--- src/rtl/arbitrate.sv ---
// N-input to one-output round-robin stream merger. Each output word is tagged
// with the index of the input it came from; the output is a single register.
module arbitrate #(
    parameter int W = 8,
    parameter int N = 4
) (
    input  logic                   clk,
    input  logic                   rst,
    input  logic [N*W-1:0]         s_dat,
    input  logic [N-1:0]           s_stb,
    output logic [N-1:0]           s_ack,
    output logic [W-1:0]           m_dat,
    output logic [$clog2(N)-1:0]   m_idx,
    output logic                   m_stb,
    input  logic                   m_ack
);

    localparam int IW = $clog2(N);

    logic [N-1:0][W-1:0] dat_arr;
    logic [IW-1:0]       ptr;
    logic [IW-1:0]       gnt_idx;
    logic                gnt_valid;
    logic                open;

    // Input slot reached k steps after base, wrapping at N (N need not be 2^k).
    function automatic logic [IW-1:0] rotate(input logic [IW-1:0] base, input int k);
        int j;
        j = int'(base) + k;
        if (j >= N) j = j - N;
        return IW'(j);
    endfunction

    assign dat_arr = s_dat;

    // The register accepts a new word whenever it is empty or being drained.
    assign open = !m_stb || m_ack;

    // Scanning from the far end lets the last hit be the first slot after ptr.
    always_comb begin
        // NOTE: combinational blocks use blocking '=' and give every output a
        // default first, so no path leaves a signal unassigned (no latch).
        gnt_valid = 1'b0;
        gnt_idx   = '0;
        if (open) begin
            for (int k = N - 1; k >= 0; k--) begin
                if (s_stb[rotate(ptr, k)]) begin
                    gnt_valid = 1'b1;
                    gnt_idx   = rotate(ptr, k);
                end
            end
        end
    end

    always_comb begin
        s_ack = '0;
        if (gnt_valid && rst) s_ack[gnt_idx] = 1'b1;
    end

    // NOTE: sequential state uses non-blocking '<=' so every register samples
    // pre-edge values; all state here is control or a single word, so all of
    // it is cleared by the asynchronous reset.
    always_ff @(posedge clk or negedge rst) begin
        if (!rst) begin
            m_stb <= 1'b0;
            m_dat <= '0;
            m_idx <= '0;
            ptr   <= '0;
        end else if (gnt_valid) begin
            m_stb <= 1'b1;
            m_dat <= dat_arr[gnt_idx];
            m_idx <= gnt_idx;
            ptr   <= (gnt_idx == IW'(N - 1)) ? '0 : gnt_idx + IW'(1);
        end else if (m_ack && m_stb) begin
            m_stb <= 1'b0;
        end
    end

endmodule
--- config.mk ---
export PLATFORM = ihp-sg13g2
export DESIGN_NAME = arbitrate
export DESIGN_NICKNAME = d
export VERILOG_FILES = /design/src/rtl/arbitrate.sv
export SDC_FILE = /design/constraint.sdc
export NUM_CORES = 1
export LEC_CHECK = 0
export ABC_AREA = 1
export BUFFER_PORTS_ARGS = -buffer_cell sg13g2_buf_4
export CORE_MARGIN = 17
export CORE_UTILIZATION = 45
export DETAILED_ROUTE_END_ITERATION = 12
export PLACE_DENSITY = 0.88
export SYNTH_ARGS = -nofsm -noshare
export SYNTH_HDL_FRONTEND = slang
export SYNTH_SLANG_ARGS = --single-unit
export TNS_END_PERCENT = 5
--- constraint.sdc ---
create_clock -name clk -period 1.3 [get_ports clk]
set_input_delay 0.26 -clock clk [delete_from_list [all_inputs] [get_ports clk]]
set_output_delay 0.26 -clock clk [all_outputs]
set_load 0.02 [all_outputs]
==> results of run 1 <==
==> final timing paths <==
check	start	endpoint	slack, ns	depth (start not counted)
worst max-delay path	ptr[0]	s_ack[1]	-0.34	10
worst min-delay path	rst	ptr[0]	0.29	1
worst max register to register	ptr[0]	m_dat[4]	-0.14	13
worst min register to register	m_idx[0]	m_idx[0]	0.31	2
max in group asynchronous	rst	m_dat[5]	0.75	2
min in group clk	m_idx[0]	m_idx[0]	0.31	2
==> cell usage after synthesis, types with 2 or more instances <==
library cell / number
nand2_2: 6
nor3_1: 5
nand4_1: 8
buf_8: 2
dfrbpq_1: 13
buf_16: 2
nor2b_1: 8
inv_2: 3
buf_1: 2
o21ai_1: 3
nor2_1: 14
nand3_1: 28
nor2_2: 5
nand2b_1: 8
nand2_1: 37
inv_1: 9
==> final cells by class <==
type	instances	area, um^2
repair buffers	86	1140
multi-input cells	129	1210
flip-flops and latches	13	640
inverters	13	88.9
clock buffers	3	27.2
fillers	206	1180
clock inverters	1	5.44
==> layout by cell type (no fill, tap or decap), drive strengths merged <==
cell | netlist | routed
buf | 7 | 89
nand2 | 43 | 43
nand3 | 28 | 28
nor2 | 19 | 19
inv | 13 | 14
dfrbpq | 13 | 13
nor2b | 9 | 9
nand2b | 9 | 9
nand4 | 8 | 8
nor3 | 5 | 5
o21ai | 3 | 3
and2 | 1 | 1
xnor2 | 1 | 1
xor2 | 1 | 1
a21oi | 1 | 1
a21o | 1 | 1
==> state kept, by name (all words and copies together) (netlist names) <==
name / cells
ptr: 2
m_idx: 2
m_dat: 8
m_stb: 1
==> logic make-up (layout without fill, tap and decap cells) <==
kind of cell | Yosys count | in the layout | share of synthesized area
XOR/XNOR | 2 | 2 | 0.0143
AO/OA/AOI/OAI | 5 | 5 | 0.0242
flip-flops | 13 | 13 | 0.315
AND/OR/NAND/NOR | 122 | 122 | 0.523
buffers and inverters | 20 | 103 | 0.124
==> power groups by stage <==
| stage | clock network [mW] | logic [mW] | registers (mW) |
|---|---|---|---|
| finish | 0.133 | 2.36 | 0.926 |
| global route | 0.151 | 2.56 | 0.944 |
| CTS | 0.136 | 2.20 | 0.919 |
| detailed placement | 0 | 1.91 | 0.932 |
| global placement | 0 | 1.86 | 0.927 |
| floorplan | 0 | 1.37 | 0.982 |
==> metal layers <==
layer | up-vias | global-route usage
Metal5 | - | 0
Metal4 | 0 | 0
Metal3 | 30 | 0.0968
Metal2 | 552 | 0.205
Metal1 | 701 | -
==> what timing repair did <==
| action | CTS | global route |
|---|---|---|
| gates resized for setup | 17 | 13 |
| gates cloned | 0 | 0 |
| endpoints found under the setup margin | 12 | 17 |
| setup buffers | 3 | 3 |
| pin swaps | 4 | 5 |
==> worst register-to-register path, stage delays in order, from the launching register on <==
cell and delay [ns]:
dfrbpq_2 0.29, xor2_1 0.18, nor2_2 0.07, nor2_2 0.07
nand2_2 0.06, nand2_2 0.04, nand2b_2 0.11, buf_1 0.10
buf_4 0.09, buf_8 0.08, nand4_1 0.05, nand2_1 0.06
nor2_1 0.09, nor2b_1 0.04
==> per-stage QoR <==
| stage | util | hold WS, ns | std cells | worst slack, ns | setup TNS, ns |
|---|---|---|---|---|---|
| finish | 0.726 | 0.293 | 245 | -0.342 | -2.07 |
| global route | 0.726 | 0.279 | 245 | -0.445 | -3.63 |
| CTS | 0.708 | 0.287 | 242 | -0.303 | -1.71 |
| detailed placement | 0.676 | 0.288 | 235 | -0.171 | -1.76 |
| global placement | 0.676 | 0.289 | 235 | -0.124 | -1.22 |
| floorplan | - | 0.334 | 162 | -0.106 | -0.184 |
==> metrics.md, run 1 <==
| Metric | Value |
|---|---|
| Crit-path max FO | `8` |
| Violated checks | `setup timing` |
| Peak supply drop | `0.0136 V` |
| CTS Hold Bufs | `0` |
| Clk Latency, worst-skew pair | `0.18 ns` |
| Leakage | `102 nW` |
| Pin count of the biggest net entering global routing | `9` |
| Sequential share of power | `0.270` |
| GRT Resource Usage Total | `0.0715` |
| Largest area contributor in the netlist | `dfrbpq_1` |
| Final ANT Viol Nets | `0` |
| RSZ-0062 raised after global routing | `yes` |
| Hold Violations, Final | `0` |
| Metal4 WL post-DR | `118 um` |
| Final instance area | `3110 um^2` |
| Total power | `3.42 mW` |
| Critical Path, Cell by Cell | `xor2_1 > nor2_2 > nor2_2 > nand2_2 > nand2_2 > nand2_2 > nand2_2 > nand3_1 > nor3_2 > buf_4` |
| Worst EP required | `1.04 ns` |
| Die area | `10200 um^2` |
| Max-fanout violation count | `0` |
| Yosys warnings | `1` |
| Hold Crit Class | `in2async` |
| Ant. Diodes | `0` |
| PortBufs | `53` |
| Fin crit period | `1.64 ns` |
| Synth top area share | `0.315` |
| Post-DP HPWL | `4190 um` |
| Max Freq | `0.609 GHz` |
| WL Metal2 | `3180 um` |
| Worst Tran Pin Value | `0.191 ns` |
| Post-synth top flop | `dfrbpq_1` |
| Clk buf depth | `2` |
| Register area share after synthesis | `0.315` |
| Vias per inst | `5.24` |
| Syn avg cell area | `12.5 um^2` |
| Sw Share | `0.401` |
| Mapped Cells | `162` |
| TritonCTS clock tree | `built` |
| CTS clk-pin slew, worst paths | `0.08 ns` |
| Clock power frac | `0.039` |
| Net Count, Synth | `201` |
| Top Family by Delay on Critical Path | `simple AND/OR/NAND/NOR gates` |
| DR top layer | `Metal4` |
| Clock Sinks | `13` |
| Setup crit end kind | `output port` |
| Initial antenna violation count | `0` |
| First-pass GRT wire length | `8300 um` |
| Internal cell power | `2.05 mW` |
| Placed inst area | `2900 um^2` |
| Ratio of cells with drive above 1 in the final layout | `0.429` |
| CP max-delay cell | `dfrbpq_2` |
| Drt pass-1 iters | `4` |
| WL final | `5340 um` |
| Area Overhead vs Synth | `53.8%` |
| Post-synth cell types | `25` |
| I/O pin cnt | `54` |
| DR WL/cell | `21.8 um` |
| Final Max Tran Viols | `0` |
| Crit path kind | `reg2out` |
| Crit share post-route | `1.26` |
| Post-Syn Area | `2020 um^2` |
| Vias | `1283` |
| Arrival time worst endpoint | `1.38 ns` |
| Starting density of the core | `0.472` |
| Setup Viol. Count Final | `12` |
| Seq cells post-synth | `13` |
| H-tree depth | `1` |
| Max incr delay on CP | `0.29 ns` |
| Layout Nets | `285` |
| Largest cells by area after synthesis | `dfrbpq_1 31%, nand2_1 13%, nand3_1 13%` |
| Routability cong. | `0.514` |
| Row cnt | `17` |
| Crit-path most repeated cell | `nand2_2` |
| Core Area | `4290 um^2` |
| Clock root buffer | `buf_2` |
| DRC viols | `0` |
| Crit path launch type | `register` |
| DR WL Metal3 | `2040 um` |
| Buf/Inv on CP | `1` |
| Logic pwr share | `0.691` |
| Pwr/cell area | `1100 nW/um^2` |
| Outcome | `complete, but fails checks` |
| Switching pwr | `1.37 mW` |
| Chip Width | `101 um` |
| DR iter-0 viols | `62` |
| GRT overflow | `0` |
| Setup ws final | `-0.342 ns` |
| Max-Cap Viols | `0` |
| Headroom to the max-slew limit | `0.924` |
| Tapcells | `0` |
| Setup Skew | `0.000897 ns` |
| Die Span Y | `101 um` |
| Num CTS Buffers | `3` |
| Vias in the first global route | `1279` |
Note: power is estimated with default switching activity, not from simulation.
==> run 2: changes to the inputs <==
--- a/config.mk
+++ b/config.mk
@@ -8,9 +8,11 @@
 export ABC_AREA = 1
 export BUFFER_PORTS_ARGS = -buffer_cell sg13g2_buf_4
 export CORE_MARGIN = 17
-export CORE_UTILIZATION = 45
+export CORE_UTILIZATION = 50
+export CTS_BUF_LIST = sg13g2_buf_16
 export DETAILED_ROUTE_END_ITERATION = 12
-export PLACE_DENSITY = 0.88
+export MAX_ROUTING_LAYER = Metal4
+export PLACE_DENSITY = 0.92
 export SYNTH_ARGS = -nofsm -noshare
 export SYNTH_HDL_FRONTEND = slang
 export SYNTH_SLANG_ARGS = --single-unit
==> constraint.sdc (replaced) <==
create_clock -name clk -period 1.6 [get_ports clk]
set_input_delay 0.32 -clock clk [delete_from_list [all_inputs] [get_ports clk]]
set_output_delay 0.32 -clock clk [all_outputs]
set_load 0.02 [all_outputs]
==> run 2 against run 1 <==
  * The flow still finishes with violations (setup timing)
  * Clock power rose to 2.8 times the previous value
  * Register-to-register slack improved by 0.16 ns
  * Highest routed layer unchanged
  * Sequential power fell by 18%
  * Cell count fell by 3.7%
  * Largest power group unchanged
  * Non-clock buffer count fell by 9
==> metrics.md, run 2 (same netlist as run 1, synthesis figures left out) <==
| Metric | Value |
|---|---|
| Initial antenna violation count | `0` |
| Die area | `9530 um^2` |
| Commonest non-fill, non-tap cell in the layout | `buf_4` |
| Crit path launch type | `register` |
| DR iter-0 viols | `102` |
| Hold Crit Class | `reg2reg` |
| Area of the multi-input gates | `1170 um^2` |
| Crit-path max FO | `8` |
| Chip Width | `97.6 um` |
| Flop-to-flop setup slack | `0.02 ns` |
| Final Max Tran Viols | `0` |
| DR WL Metal3 | `2370 um` |
| Post-Place Worst Slack | `-0.0552 ns` |
| RSZ-0062 raised after global routing | `yes` |
| Ant. Diodes | `0` |
| Metal4 WL post-DR | `626 um` |
| Layout Nets | `276` |
| Clock power frac | `0.132` |
| GRT overflow | `0` |
| Worst EP required | `1.28 ns` |
| Total power | `2.85 mW` |
| Biggest regs | `m_dat x8, m_idx x2, ptr x2` |
| Top reg by flops | `m_dat` |
| Setup Viol. Count Final | `3` |
| Clk Latency, worst-skew pair | `0.12 ns` |
| Vias in the first global route | `1298` |
| Fin crit period | `1.69 ns` |
| Internal cell power | `1.70 mW` |
| Hold Violations, Final | `0` |
| Layout fillers | `153` |
| Max reg flops | `8` |
| Max-fanout violation count | `0` |
| Tapcells | `0` |
| Vias per inst | `6.09` |
| Worst Tran Pin Value | `0.208 ns` |
| Clk buf depth | `2` |
| Arrival time worst endpoint | `1.37 ns` |
| Peak supply drop | `0.0112 V` |
| PortBufs | `53` |
| GRT Resource Usage Total | `0.112` |
| Fin Setup TNS | `-0.152 ns` |
| WL Metal2 | `3180 um` |
| Vias | `1438` |
| Area Overhead vs Synth | `49.6%` |
| Logic pwr share | `0.601` |
| Clock Sinks | `13` |
| Clock root buffer | `buf_16` |
| Crit share post-route | `1.05` |
| Drt pass-1 iters | `4` |
| Switching pwr | `1.14 mW` |
| Setup crit end kind | `output port` |
| Leakage | `79.6 nW` |
| Max Freq | `0.593 GHz` |
| Setup Skew | `0.00212 ns` |
| Reg area | `639 um^2` |
| Sequential share of power | `0.267` |
| DR WL/cell | `26.2 um` |
| Pwr/cell area | `940 nW/um^2` |
| DRC viols | `0` |
| First-pass GRT wire length | `8400 um` |
| Die Span Y | `97.6 um` |
| Starting density of the core | `0.532` |
| WL final | `6180 um` |
| TritonCTS clock tree | `built` |
| Outcome | `complete, but fails checks` |
| Setup ws final | `-0.0865 ns` |
| Core Area | `3800 um^2` |
| CTS clk-pin slew, worst paths | `0.02 ns` |
| Max-Cap Viols | `0` |
| Final ANT Viol Nets | `0` |
| Crit path kind | `reg2out` |
| Row cnt | `16` |
| Pin count of the biggest net entering global routing | `9` |
| Commonest non-fill, non-tap cells in the layout | `56 x buf_4, 36 x nand2_1, 28 x nand3_1, 16 x buf_1` |
| Num CTS Buffers | `3` |
| Headroom to the max-slew limit | `0.917` |
| Ratio of cells with drive above 1 in the final layout | `0.373` |
| I/O pin cnt | `54` |
| H-tree depth | `1` |
| Sw Share | `0.401` |
| Routability cong. | `0.648` |
| Post-DP HPWL | `4220 um` |
| Violated checks | `setup timing` |
## run 2: cell count changes in the layout (fill, tap and decap cells not counted), moves of 4 or more
cell     change
buf_8        -5
nand2_1      +5
nand2_2      -5
buf_2        -4
## run 2: layer usage
metal	global-route usage	share of wire
Metal5	-	0
Metal4	0.00891	0.10
Metal2	0.220	0.51
Metal3	0.108	0.38
## run 2: power by group through the flow
stage / Combinational (mW) / Clock (mW) / Sequential, mW
floorplan: 1.10 / 0 / 0.795
global placement: 1.37 / 0 / 0.750
detailed placement: 1.42 / 0 / 0.753
CTS: 1.49 / 0.376 / 0.754
global route: 1.84 / 0.393 / 0.773
finish: 1.71 / 0.375 / 0.759
## run 2: final cells by class
type / instances / area share
Clock buffer: 3 / 0.0450
Clock inverter: 1 / 0.00180
Inverter: 13 / 0.0294
Multi-Input combinational cell: 129 / 0.386
Sequential cell: 13 / 0.211
Timing Repair Buffer: 77 / 0.327
## run 2: worst paths after layout
| path | start | to | cells after the start |
|---|---|---|---|
| max in group asynchronous | rst | m_idx[0] | 2 |
| worst max-delay path | ptr[0] | s_ack[1] | 10 |
| min in group asynchronous | rst | m_dat[2] | 1 |
| worst min register to register | m_idx[0] | m_idx[0] | 2 |
| worst max register to register | ptr[0] | m_dat[4] | 14 |
| worst min-delay path | m_idx[0] | m_idx[0] | 2 |
## run 2: worst max-delay path: stages, from the launching register on
cell and delay, ns:
dfrbpq_2 0.26, xor2_1 0.19, nor2_2 0.07, nor2_1 0.08
nand2_1 0.09, nand2_1 0.07, nand2_2 0.05, nand2_2 0.07
nand3_1 0.14, nor3_2 0.10, buf_4 0.13
## run 2: repair_timing
action | CTS | global route
hold buffers | 0 | 0
setup buffers | 4 | 1
gates resized for setup | 2 | 17
pin swaps | 0 | 1
setup endpoints to repair | 7 | 12
cloned | 0 | 0
## run 2: metrics by stage
stage	instance area [um^2]	util	hold slack, ns	cells
2_1_floorplan	2020	-	0.334	162
3_3_place_gp	2770	0.728	0.288	227
3_5_place_dp	2770	0.728	0.303	227
4_1_cts	2940	0.774	0.313	235
5_1_grt	3030	0.796	0.331	236
6_report	3030	0.796	0.310	236
